===== config.mk =====
export PLATFORM = ihp-sg13g2
export DESIGN_NAME = io_bus_arbiter
export DESIGN_NICKNAME = d
export VERILOG_FILES = /design/src/rtl/io_bus_pkg.sv /design/src/rtl/io_rd_return_pipe.sv /design/src/rtl/io_bus_arbiter.sv
export SDC_FILE = /design/constraint.sdc
export NUM_CORES = 1
export LEC_CHECK = 0
export ABC_AREA = 1
export BUFFER_PORTS_ARGS = -buffer_cell sg13g2_buf_2
export CAP_MARGIN = 10
export CORE_AREA = 25 25 148 212
export CTS_CLUSTER_DIAMETER = 100
export DETAILED_ROUTE_END_ITERATION = 10
export DIE_AREA = 0 0 173 237
export PLACE_DENSITY_LB_ADDON = 0.05
export SLEW_MARGIN = 10
export SYNTH_ARGS = -nofsm -noshare
export SYNTH_HDL_FRONTEND = slang
export SYNTH_SLANG_ARGS = --single-unit

===== constraint.sdc =====
create_clock -name clk -period 1 [get_ports clk]
set_input_delay 0.05 -clock clk [delete_from_list [all_inputs] [get_ports clk]]
set_output_delay 0.05 -clock clk [all_outputs]
set_load 0.01 [all_outputs]

===== src/rtl/io_bus_pkg.sv =====
// io_bus_pkg: region map, master/owner encoding and FSM states shared by the IO bus arbiter.
// The read-return tag travels down the return pipe alongside each issued read beat.
package io_bus_pkg;

   localparam logic [11:0] REG_DMEM   = 12'h001;
   localparam logic [11:0] REG_VGA    = 12'h002;
   localparam logic [11:0] REG_KEY    = 12'h003;
   localparam logic [11:0] REG_OFFS   = 12'h004;
   localparam logic [11:0] REG_COLOR  = 12'h005;
   localparam logic [11:0] REG_CURSOR = 12'h006;
   localparam logic [11:0] REG_TIMER  = 12'h007;
   localparam logic [11:0] REG_HEAP   = 12'h008;

   typedef enum logic {
      OWN_M0 = 1'b0,
      OWN_M1 = 1'b1
   } owner_e;

   typedef enum logic [1:0] {
      ST_IDLE = 2'd0,
      ST_OWN0 = 2'd1,
      ST_OWN1 = 2'd2
   } state_e;

   typedef struct packed {
      logic   valid;
      owner_e owner;
      logic   err;
   } rd_tag_t;

   function automatic logic is_key_region(input logic [31:0] addr);
      return addr[31:20] == REG_KEY;
   endfunction

endpackage


===== src/rtl/io_rd_return_pipe.sv =====
// io_rd_return_pipe: RD_LAT-deep shift of read tags; the tag at the last stage lines up
// with the cycle in which the decoder presents that beat's bus_rdata.
module io_rd_return_pipe
   import io_bus_pkg::*;
#(
   parameter int RD_LAT = 1
) (
   input  logic    clk,
   input  logic    rst,
   input  rd_tag_t push_i,
   output rd_tag_t pop_o
);

   rd_tag_t stage_q [RD_LAT];

   always_ff @(posedge clk) begin
      if (rst) begin
         // NOTE: every stage is cleared, not just the valid bits' consumer, so reads in flight at reset are dropped.
         for (int i = 0; i < RD_LAT; i++) stage_q[i] <= '0;
      end else begin
         // NOTE: non-blocking assignments let each stage take its predecessor's old value in the same edge.
         stage_q[0] <= push_i;
         for (int i = 1; i < RD_LAT; i++) stage_q[i] <= stage_q[i-1];
      end
   end

   assign pop_o = stage_q[RD_LAT-1];

endmodule


===== src/rtl/io_bus_arbiter.sv =====
// io_bus_arbiter: round-robin sharing of the MMIO/data bus between CPU (M0) and blit engine (M1).
// Define IO_ARB_BURST_EN to let the owner hold the bus for up to MAX_BURST beats under contention.
module io_bus_arbiter
   import io_bus_pkg::*;
#(
   parameter int RD_LAT    = 1,
   parameter int MAX_BURST = 4
) (
   input  logic        clk,
   input  logic        rst,
   input  logic        m0_req,
   input  logic        m0_we,
   input  logic [31:0] m0_addr,
   input  logic [31:0] m0_wdata,
   output logic        m0_gnt,
   output logic        m0_rvalid,
   output logic [31:0] m0_rdata,
   input  logic        m1_req,
   input  logic        m1_we,
   input  logic [31:0] m1_addr,
   input  logic [31:0] m1_wdata,
   output logic        m1_gnt,
   output logic        m1_rvalid,
   output logic [31:0] m1_rdata,
   output logic        m1_err,
   output logic [31:0] bus_addr,
   output logic [31:0] bus_wdata,
   output logic        bus_en,
   input  logic [31:0] bus_rdata
);

`ifdef IO_ARB_BURST_EN
   localparam int BURST_LIM = MAX_BURST;
`else
   localparam int BURST_LIM = 1;
`endif
   localparam int               CNT_W   = (MAX_BURST > 1) ? $clog2(MAX_BURST) : 1;
   localparam logic [CNT_W-1:0] CNT_MAX = CNT_W'(BURST_LIM - 1);

   state_e           state_q, state_d;
   owner_e           rr_ptr_q, rr_ptr_d, win, cur_own;
   logic [CNT_W-1:0] cnt_q, cnt_d;
   logic             any_gnt, keep_owner, key_rej, drive, sel_we;
   logic [31:0]      sel_addr, sel_wdata, ret_data, m0_rdata_q, m1_rdata_q;
   rd_tag_t          push_tag, pop_tag;

   always_comb begin
      // NOTE: every signal written here gets a default first, so no path can infer a latch.
      cur_own    = (state_q == ST_OWN1) ? OWN_M1 : OWN_M0;
      keep_owner = (state_q != ST_IDLE) && (cnt_q != CNT_MAX);
      win        = rr_ptr_q;
      if (m0_req && m1_req) begin
         if (keep_owner) win = cur_own;
      end else if (m1_req) begin
         win = OWN_M1;
      end else begin
         win = OWN_M0;
      end
      any_gnt  = (m0_req || m1_req) && !rst;
      state_d  = ST_IDLE;
      rr_ptr_d = rr_ptr_q;
      cnt_d    = '0;
      if (any_gnt) begin
         state_d  = (win == OWN_M1) ? ST_OWN1 : ST_OWN0;
         rr_ptr_d = (win == OWN_M1) ? OWN_M0 : OWN_M1;
         // A lone requester keeps streaming; its count saturates so contention switches at once.
         if ((state_q != ST_IDLE) && (win == cur_own)) cnt_d = keep_owner ? cnt_q + 1'b1 : cnt_q;
      end
   end

   always_comb begin
      sel_we    = (win == OWN_M1) ? m1_we    : m0_we;
      sel_addr  = (win == OWN_M1) ? m1_addr  : m0_addr;
      sel_wdata = (win == OWN_M1) ? m1_wdata : m0_wdata;
      key_rej   = any_gnt && (win == OWN_M1) && is_key_region(m1_addr);
      drive     = any_gnt && !key_rej;
      // Parking at 0 keeps the decoder out of the key region, so no spurious key pop.
      bus_addr  = drive ? sel_addr  : '0;
      bus_wdata = drive ? sel_wdata : '0;
      bus_en    = drive && sel_we;
      m0_gnt    = any_gnt && (win == OWN_M0);
      m1_gnt    = any_gnt && (win == OWN_M1);
      m1_err    = key_rej;
      push_tag  = '{valid: any_gnt && !sel_we, owner: win, err: key_rej};
   end

   io_rd_return_pipe #(.RD_LAT(RD_LAT)) u_rd_pipe (
      .clk    (clk),
      .rst    (rst),
      .push_i (push_tag),
      .pop_o  (pop_tag)
   );

   assign ret_data  = pop_tag.err ? '0 : bus_rdata;
   assign m0_rvalid = pop_tag.valid && (pop_tag.owner == OWN_M0) && !rst;
   assign m1_rvalid = pop_tag.valid && (pop_tag.owner == OWN_M1) && !rst;
   assign m0_rdata  = rst ? '0 : (m0_rvalid ? ret_data : m0_rdata_q);
   assign m1_rdata  = rst ? '0 : (m1_rvalid ? ret_data : m1_rdata_q);

   always_ff @(posedge clk) begin
      if (rst) begin
         state_q    <= ST_IDLE;
         rr_ptr_q   <= OWN_M0;
         cnt_q      <= '0;
         m0_rdata_q <= '0;
         m1_rdata_q <= '0;
      end else begin
         state_q    <= state_d;
         rr_ptr_q   <= rr_ptr_d;
         cnt_q      <= cnt_d;
         m0_rdata_q <= m0_rdata;
         m1_rdata_q <= m1_rdata;
      end
   end

endmodule


==> results of run 1 <==
final timing paths:
| kind | startpoint | endpoint | slack, ps |
|---|---|---|---|
| hold reg to reg | m0_rdata_q[24]$_SDFF_PP0_ | m0_rdata_q[24]$_SDFF_PP0_ | 290 |
| setup reg to reg | cnt_q[1]$_SDFFE_PP0P_ | u_rd_pipe.stage_q[0][2]$_SDFF_PP0_ | -180 |
| hold / removal | m0_we | u_rd_pipe.stage_q[0][2]$_SDFF_PP0_ | 20 |
| setup / recovery | cnt_q[1]$_SDFFE_PP0P_ | bus_wdata[20] | -450 |
layout make-up:
class	count	area, um^2
repair buffers	539	6440
inverters	46	279
tie cells	72	523
clock buffers	17	749
flip-flops and latches	72	3530
multi-input cells	520	4860
fillers	1094	6240
clock inverters	8	43.5
registers in the layout (all words and copies together), names as in the netlist:
signal and count:
m0_rdata_q 32, m1_rdata_q 32, u_rd_pipe.stage_q 3, cnt_q 2, state_q 2, rr_ptr_q 1
through the flow:
| step | TNS (ps) | total power [mW] |
|---|---|---|
| 5_1_grt | -51820 | 9.73 |
| 4_1_cts | -38250 | 9.24 |
| 2_1_floorplan | 0 | 4.84 |
| 6_report | -37300 | 9.39 |
| 3_5_place_dp | -11520 | 5.52 |
| 3_3_place_gp | -11080 | 5.51 |
synth_stat cells (all sizes together):
library cell,number
xor2,2
nand2b,2
nor2,140
a21oi,132
nor2b,144
buf,56
inv,46
nand3,2
tiehi,1
nor4,3
nor3,2
o21ai,66
dfrbpq,72
nand2,25
nand4,2
worst min-delay path: cells and delay by family:
family / cells / cell delay [ps]
buffers and inverters: 1 / 50
and+or+nand+nor: 1 / 80
AOI/OAI and AO/OA: 1 / 90
per-layer routing:
metal	vias to the layer above	part of all wire, %	global-route usage [%]
Metal2	2728	50	23.0
Metal4	0	3.0	0.154
Metal1	3377	-	-
Metal5	-	0	0
Metal3	120	47	16.5
cells by family after synthesis:
| group | Yosys count | synth area share, % |
|---|---|---|
| AOI/OAI and AO/OA | 198 | 20.3 |
| and+or+nand+nor | 320 | 29.8 |
| DFF | 72 | 39.8 |
| buffers and inverters | 102 | 9.65 |
| other | 1 | 0.0820 |
| xor gates and xnor gates | 2 | 0.328 |
placed cells by master (no fill, tap or decap), types with 2 or more instances in the layout:
master / Yosys / final
buf_2: 17 / 333
inv_4: 0 / 2
nand2_1: 19 / 12
inv_1: 44 / 48
tiehi: 1 / 72
dlygate4sd3_1: 0 / 20
nand4_1: 2 / 2
a21oi_2: 0 / 25
a21oi_1: 132 / 107
buf_8: 10 / 54
nor2b_1: 144 / 127
nor2_2: 1 / 46
nor2b_2: 0 / 17
nor4_1: 3 / 3
buf_4: 0 / 6
nand2b_1: 2 / 2
buf_1: 29 / 105
inv_2: 2 / 3
nor2_1: 139 / 94
nand2_2: 6 / 13
dfrbpq_1: 72 / 68
xor2_1: 2 / 2
o21ai_1: 66 / 66
buf_16: 0 / 38
nand3_1: 2 / 2
dfrbpq_2: 0 / 4
timing repair:
action                                  4_1_cts  5_1_grt
resized for setup                           143      121
hold buffers                                 20        0
pin swaps                                    33       44
endpoints found under the setup margin      135      146
hold endpoints to repair                     33        0
setup buffers                                65       48
report_power, final:
| part | internal (mW) | switching (mW) | total (mW) |
|---|---|---|---|
| sequential | 4.07 | 0.0236 | 4.09 |
| clock | 2.41 | 1.02 | 3.43 |
| combinational | 1.04 | 0.832 | 1.87 |
| total | 7.52 | 1.87 | 9.39 |
==> impl_metrics.json, run 1 <==
{
  "drt_first_pass_iters": 4,
  "grt_use_total_pct": 9.70,
  "grt_overflow_total": 0,
  "clk_path_buf_depth": 2,
  "io_buffer_count": 299,
  "syn_area_um2": 8850,
  "cp_cell_sequence": "nor2_2, inv_2, nand2_2, nand2_2, nand2_2, nand2_2, inv_2, buf_8, buf_4, nor2b_1, nor2_1, nor2_2, buf_2",
  "path_depth": 13,
  "fin_cells": 1274,
  "drive_above_1_share_pct": 42.6,
  "failed_checks": "fanout limit, setup timing",
  "initialDrtViolationCount": 336,
  "grt_max_degree": 17,
  "fmaxAchievable_mhz": 691,
  "ant_nets": 0,
  "start_util_pct": 39.0,
  "finalCritPeriodShare_pct": 145,
  "drv_fanout": 1,
  "cp_max_fo": 8,
  "clk_latency_ps": 290,
  "tightestPinTransition_ps": 200,
  "crit_arrival_ps": 1400,
  "run_status": "finished, violations left",
  "fin_ws_ps": -447,
  "pre_cts_slack_ps": -230,
  "die_h_um": 237,
  "synth_top_area_share_pct": 39.8,
  "cts_tree": "done",
  "fp.coreArea_um2": 22700,
  "hpwl_mm": 24.4,
  "dpl_cell_area_um2": 12800,
  "grt_setup_unrepaired": "yes",
  "synthesis.instances": 695,
  "drt-total-wl_mm": 31.2,
  "antenna_cells": 0,
  "end_kind": "output pin",
  "place.gp.congestion": 0.622,
  "grt_pass1_wl_mm": 44.4,
  "cts_sinks": 72,
  "synth_top_area_cell": "dfrbpq_1",
  "max_cap_violations": 0,
  "final_nets": 1434,
  "timing.critical_path.from_type": "flip-flop",
  "slowest_delay_ps": 180,
  "finClkSkew_ps": 3.56,
  "synth_area_leaders": "dfrbpq_1, nor2b_1, a21oi_1",
  "dr_wl_metal4_um": 930,
  "crit_family": "simple AND/OR/NAND/NOR gates",
  "syn_avg_cell_area_um2": 12.7,
  "slew_headroom_pct": 92.0,
  "worstSetupPathType": "reg2out",
  "wl_per_cell_um": 24.5,
  "power_density_nw_per_um2": 572,
  "slew_viol_final": 0,
  "drc": 0,
  "antenna_found_initial": 0,
  "ys_seq_area_share_pct": 39.8,
  "whs_path_depth": 3,
  "finish.utilization_pct": 72.5,
  "die_area_um2": 41000,
  "io_pins": 300,
  "drt-metal2-wl_mm": 15.7,
  "area_growth_pct": 85.6,
  "peakVddDrop_v": 0.0156,
  "cts_max_level": 4,
  "routed-wl-metal3_mm": 14.6,
  "holdCritPathClass": "in2reg",
  "ys_seq_elements": 72,
  "cts_inserted_buffers": 17,
  "num_rows": 49,
  "synth_cell_types": 20,
  "fin_area_um2": 16400,
  "die_w_um": 173,
  "power.leakage_nw": 555,
  "cts-root-buf": "buf_8",
  "path_clk_slew_ps": 30,
  "grt_pass1_vias": 6403,
  "critical_path_required_ps": 950,
  "r2r_cells": 12,
  "crit_top_cell": "nand2_2",
  "cp.buffers_inverters": 5,
  "tap_cells": 0,
  "vias": 6225,
  "finalHoldViolCount": 0,
  "cpMaxStageDelayCell": "dfrbpq_1",
  "whs_ps": 22.4,
  "routed_via_density": 4.89,
  "ys_warn_count": 1,
  "finalSetupViolCount": 135,
  "fin_crit_ps": 1450,
  "placed_cells": 1143
}
No activity file was read; power rests on OpenSTA's default activity.
==> inputs of run 2 (changes only) <==
- CTS_BUF_LIST: unset -> sg13g2_buf_8
==> run 2 against run 1 <==
  * The run still ends with fanout limit, setup timing unresolved
  * Utilization shrank 3.1 points
  * Final area shrank 4.2%
  * Worst setup slack gained 81 ps
  * Final cell count shrank 1.1%
  * Non-clock buffer count shrank 14
  * Sequential share of layout area grew 0.95 points
  * First-iteration DRC count grew 9.5%
==> impl_metrics.json, run 2 (synthesized netlist as in run 1, its figures left out) <==
{
  "final_common_cell": "buf_2",
  "io_buffer_count": 299,
  "slowest_delay_ps": 180,
  "grt_max_degree": 17,
  "fp.coreArea_um2": 22700,
  "failed_checks": "fanout limit, setup timing",
  "drv_fanout": 1,
  "cpMaxStageDelayCell": "dfrbpq_1",
  "die_w_um": 173,
  "dr_wl_metal4_um": 687,
  "cp_cell_sequence": "nor2_2, inv_2, nand2_2, nand2_2, nand2_2, nand2_2, inv_2, buf_8, buf_4, nor2b_1, nor2_1, nor2_2, buf_2",
  "io_pins": 300,
  "final_nets": 1420,
  "fin_crit_ps": 1370,
  "crit_arrival_ps": 1320,
  "cts_max_level": 4,
  "finalCritPeriodShare_pct": 137,
  "hold_buffers": 0,
  "grt_use_total_pct": 9.66,
  "placed_cells": 1143,
  "vias": 6064,
  "slew_viol_final": 0,
  "power.net_switching_mw": 1.66,
  "drt_first_pass_iters": 4,
  "num_rows": 49,
  "cp_max_fo": 8,
  "peakVddDrop_v": 0.0124,
  "finClkSkew_ps": 4.51,
  "crit_top_cell": "nand2_2",
  "tightestPinTransition_ps": 194,
  "swShare_pct": 20.8,
  "run_status": "finished, violations left",
  "wl_per_cell_um": 24.5,
  "critical_path_required_ps": 950,
  "worstSetupPathType": "reg2out",
  "cts-root-buf": "buf_8",
  "clk_latency_ps": 230,
  "start_util_pct": 39.0,
  "ant_nets": 0,
  "cp.buffers_inverters": 5,
  "timing.critical_path.from_type": "flip-flop",
  "power_density_nw_per_um2": 506,
  "hpwl_mm": 24.4,
  "fin_cells": 1260,
  "tns_ps": -27280,
  "place.gp.congestion": 0.622,
  "whs_path_depth": 3,
  "crit_family": "simple AND/OR/NAND/NOR gates",
  "cts_sinks": 72,
  "path_clk_slew_ps": 30,
  "slew_headroom_pct": 92.3,
  "max_cap_violations": 0,
  "largest_registers": "m0_rdata_q x32, m1_rdata_q x32, u_rd_pipe.stage_q x3",
  "grt_pass1_wl_mm": 44.3,
  "clk_path_buf_depth": 2,
  "p_int_mw": 6.30,
  "path_depth": 13,
  "die_area_um2": 41000,
  "cts_tree": "done",
  "antenna_cells": 0,
  "combPwrFrac_pct": 22.7,
  "power.leakage_nw": 573,
  "area_growth_pct": 77.7,
  "grt_overflow_total": 0,
  "finish.utilization_pct": 69.4,
  "finalHoldViolCount": 0,
  "drt-metal2-wl_mm": 15.7,
  "fin_ws_ps": -366,
  "fmaxAchievable_mhz": 732,
  "holdCritPathClass": "in2reg",
  "seqPwrFrac_pct": 51.3,
  "antenna_found_initial": 0,
  "grt_setup_unrepaired": "yes",
  "die_h_um": 237,
  "drt-total-wl_mm": 30.8,
  "grt_pass1_vias": 6351,
  "r2r_cells": 12,
  "end_kind": "output pin",
  "routed_via_density": 4.81,
  "clock_power_share_pct": 26.0,
  "whs_ps": 29.2,
  "layout_common_cells": "buf_2, nor2b_1, buf_1",
  "cts_inserted_buffers": 17,
  "initialDrtViolationCount": 368,
  "finalSetupViolCount": 133,
  "drc": 0,
  "drive_above_1_share_pct": 44.0,
  "tap_cells": 0,
  "routed-wl-metal3_mm": 14.5
}
run 2: final timing paths:
check,start,end,slack [ps]
hold reg to reg,m0_rdata_q[24]$_SDFF_PP0_,m0_rdata_q[24]$_SDFF_PP0_,290
setup reg to reg,cnt_q[1]$_SDFFE_PP0P_,u_rd_pipe.stage_q[0][2]$_SDFF_PP0_,-180
hold / removal,bus_rdata[30],m0_rdata_q[30]$_SDFF_PP0_,30
setup / recovery,cnt_q[1]$_SDFFE_PP0P_,bus_wdata[20],-370
run 2: worst register-to-register path, delay by kind of cell (launching register included):
kind | cells | stage delay (ps)
buffers and inverters | 5 | 390
flip-flops | 1 | 180
AND/OR/NAND/NOR | 6 | 370
AO/OA/AOI/OAI | 1 | 100
run 2: power by group through the flow:
stage	logic (mW)	registers (mW)	clock network (mW)
after detailed placement	1.40	4.12	0
after CTS	1.65	4.09	2.11
after global routing	1.97	4.09	2.22
final	1.81	4.09	2.07
after floorplan	0.729	4.11	0
after global placement	1.40	4.12	0
run 2: cell type report:
cell class | instances | area (um^2)
clock inverter | 8 | 43.5
sequential | 72 | 3530
multi-input combinational | 520 | 4900
inverter | 46 | 276
clock buffer | 17 | 401
fill | 1180 | 6940
timing repair buffer | 525 | 6050
tie | 72 | 523
run 2: through the flow:
stage                     worst slack, ps  cell area (um^2)  power (mW)
after floorplan                      26.9              9370        4.84
after global placement               -229             12800        5.51
after detailed placement             -230             12800        5.52
after CTS                            -359             14900        7.84
after global routing                 -488             15700        8.28
final                                -366             15700        7.97
run 2: what timing repair did:
item | CTS | global route
pin swaps | 36 | 43
setup endpoints to repair | 134 | 147
gates resized for setup | 154 | 117
setup buffers | 77 | 44
run 2: per-layer routing:
metal	GRT usage (%)	part of all wire [%]	up-vias
Metal1	-	-	3342
Metal2	22.5	51	2619
Metal3	16.7	47	103
Metal4	0.154	2.2	0
Metal5	0	0	-
==> inputs of run 3 (changes only) <==
--- a/config.mk
+++ b/config.mk
@@ -9,3 +9,2 @@
 export BUFFER_PORTS_ARGS = -buffer_cell sg13g2_buf_2
-export CAP_MARGIN = 10
 export CORE_AREA = 25 25 148 212
==> constraint.sdc (replaced) <==
create_clock -name clk -period 1 [get_ports clk]
set_input_delay 0.15 -clock clk [delete_from_list [all_inputs] [get_ports clk]]
set_output_delay 0.15 -clock clk [all_outputs]
set_load 0.01 [all_outputs]
==> run 3 against run 2 <==
  * The flow still finishes with violations (fanout limit, setup timing)
  * Count of clock-buffer cells in the layout stayed put
  * Critical endpoint is now bus_addr[16]
  * Sequential share of layout area decreased by 1.1 points
  * Utilization rose by 3.5 points
  * Global-route usage increased by 0.37 points
==> impl_metrics.json, run 3 (synthesized netlist as in run 1, its figures left out) <==
{
  "clk_path_buf_depth": 2,
  "finalSetupViolCount": 141,
  "timing.critical_path.from_type": "flip-flop",
  "die_w_um": 173,
  "cts-root-buf": "buf_8",
  "initialDrtViolationCount": 343,
  "finish.utilization_pct": 72.9,
  "antenna_found_initial": 0,
  "clk_latency_ps": 230,
  "finalCritPeriodShare_pct": 143,
  "power_mw": 8.24,
  "cts_inserted_buffers": 17,
  "die_h_um": 237,
  "ant_nets": 0,
  "num_rows": 49,
  "cp_cell_sequence": "nor2_2, inv_2, nand2_2, nand2_2, nand2_2, nand2_2, o21ai_1, buf_4, buf_8, buf_2, nor2_2, buf_2",
  "peakVddDrop_v": 0.0148,
  "layout_common_cells": "buf_2, buf_1, a21oi_1",
  "fmaxAchievable_mhz": 700,
  "cpMaxStageDelayCell": "dfrbpq_2",
  "finalHoldViolCount": 0,
  "area_growth_pct": 86.8,
  "end_kind": "output pin",
  "drt-total-wl_mm": 31.3,
  "io_buffer_count": 299,
  "largest_registers": "m0_rdata_q x32, m1_rdata_q x32, u_rd_pipe.stage_q x3",
  "fin_ws_ps": -429,
  "slew_headroom_pct": 90.1,
  "routed_via_density": 4.77,
  "drive_above_1_share_pct": 47.3,
  "timing.rr.end": "rr_ptr_q$_SDFFE_PP0P_",
  "crit_arrival_ps": 1280,
  "start_util_pct": 39.0,
  "min_to": "u_rd_pipe.stage_q[0][1]$_SDFF_PP0_",
  "tightestPinTransition_ps": 247,
  "drt_first_pass_iters": 4,
  "final_common_cell": "buf_2",
  "slowest_delay_ps": 180,
  "cts_max_level": 4,
  "crit_top_cell": "nand2_2",
  "worstSetupPathType": "reg2out",
  "fin_crit_ps": 1430,
  "whs_path_depth": 3,
  "r2r_cells": 13,
  "grt_use_total_pct": 10.0,
  "r2r_slack_ps": -140,
  "vias": 6143,
  "hpwl_mm": 24.4,
  "place.gp.congestion": 0.614,
  "rr_startpoint": "cnt_q[0]$_SDFFE_PP0P_",
  "final_nets": 1440,
  "power_density_nw_per_um2": 498,
  "hold_buffers": 0,
  "grt_pass1_vias": 6464,
  "grt_max_degree": 17,
  "grt_pass1_wl_mm": 45.8,
  "die_area_um2": 41000,
  "power.leakage_nw": 542,
  "cp_max_fo": 6,
  "max_cap_violations": 0,
  "wl_per_cell_um": 24.3,
  "io_pins": 300,
  "run_status": "finished, violations left",
  "cts_sinks": 72,
  "drc": 0,
  "failed_checks": "fanout limit, setup timing",
  "grt_setup_unrepaired": "yes",
  "path_clk_slew_ps": 30,
  "holdCritPathClass": "in2reg",
  "antenna_cells": 0,
  "hp-start": "rst",
  "slew_viol_final": 0,
  "tap_cells": 0,
  "cts_tree": "done",
  "finClkSkew_ps": 6.69,
  "fp.coreArea_um2": 22700,
  "drv_fanout": 1,
  "critical_path_required_ps": 850,
  "grt_overflow_total": 0
}
run 3: cell count changes in the layout (fill, tap and decap cells not counted), moves of 11 or more:
| cell | previous run | this run |
|---|---|---|
| nand2_1 | 7 | 18 |
| buf_2 | 336 | 319 |
| nor2b_2 | 18 | 45 |
| nand2_2 | 18 | 7 |
| buf_1 | 111 | 138 |
| nor2_2 | 47 | 89 |
| nor2_1 | 93 | 51 |
| nor2b_1 | 126 | 99 |
| buf_16 | 19 | 30 |
run 3: repair_timing:
action | CTS | global route
pin swaps | 53 | 54
setup endpoints to repair | 139 | 165
resized for setup | 224 | 88
setup buffers | 105 | 49
gates cloned | 0 | 0
run 3: area by class of cell:
class,instances,area [um^2]
timing repair buffer,545,6550
sequential,72,3540
multi-input combinational,520,5130
clock inverter,15,81.6
clock buffer,17,401
inverter,46,310
fill,1122,6130
tie,72,523
run 3: how the worst max path moves through the flow:
stage                     cells past startpoint            end  slack [ps]                  start
after floorplan                              12   bus_addr[12]         -60  cnt_q[0]$_SDFFE_PP0P_
after CTS                                    12  bus_wdata[25]        -430  cnt_q[1]$_SDFFE_PP0P_
final                                        12   bus_addr[16]        -430  cnt_q[0]$_SDFFE_PP0P_
after global placement                        9    bus_addr[8]        -410            m1_addr[21]
after global routing                         12   bus_addr[16]        -540  cnt_q[0]$_SDFFE_PP0P_
after detailed placement                      9    bus_addr[8]        -470            m1_addr[21]
run 3: power by group:
part           total (mW)  internal, mW  switching [mW]
Combinational        2.02          1.13           0.886
Sequential           4.09          4.06          0.0236
Clock                2.13          1.28           0.853
Total                8.24          6.48            1.76
run 3: worst max-delay path: cells and delay by family, from the launching register on:
family	cells	cell delay, ps
compound gates	1	110
flops	1	180
simple gates	6	300
buf+inv	5	450
run 3: metal layers:
metal / vias up / routed length [um] / track usage (%)
Metal4: 2 / 610 / 0.165
Metal3: 83 / 14400 / 16.3
Metal1: 3398 / - / -
Metal5: - / 2 / 0
Metal2: 2660 / 16300 / 24.7
run 3: metrics by stage:
stage | TNS (ps) | instances | setup WS [ps] | instance area (um^2) | hold slack (ps)
after floorplan | -3530 | 766 | -62.4 | 9680 | 269
after global placement | -25670 | 1172 | -413 | 13300 | 279
after detailed placement | -29670 | 1172 | -473 | 13300 | 282
after CTS | -42350 | 1308 | -430 | 16300 | 122
after global routing | -53030 | 1287 | -539 | 16500 | 130
final | -39710 | 1287 | -429 | 16500 | 129
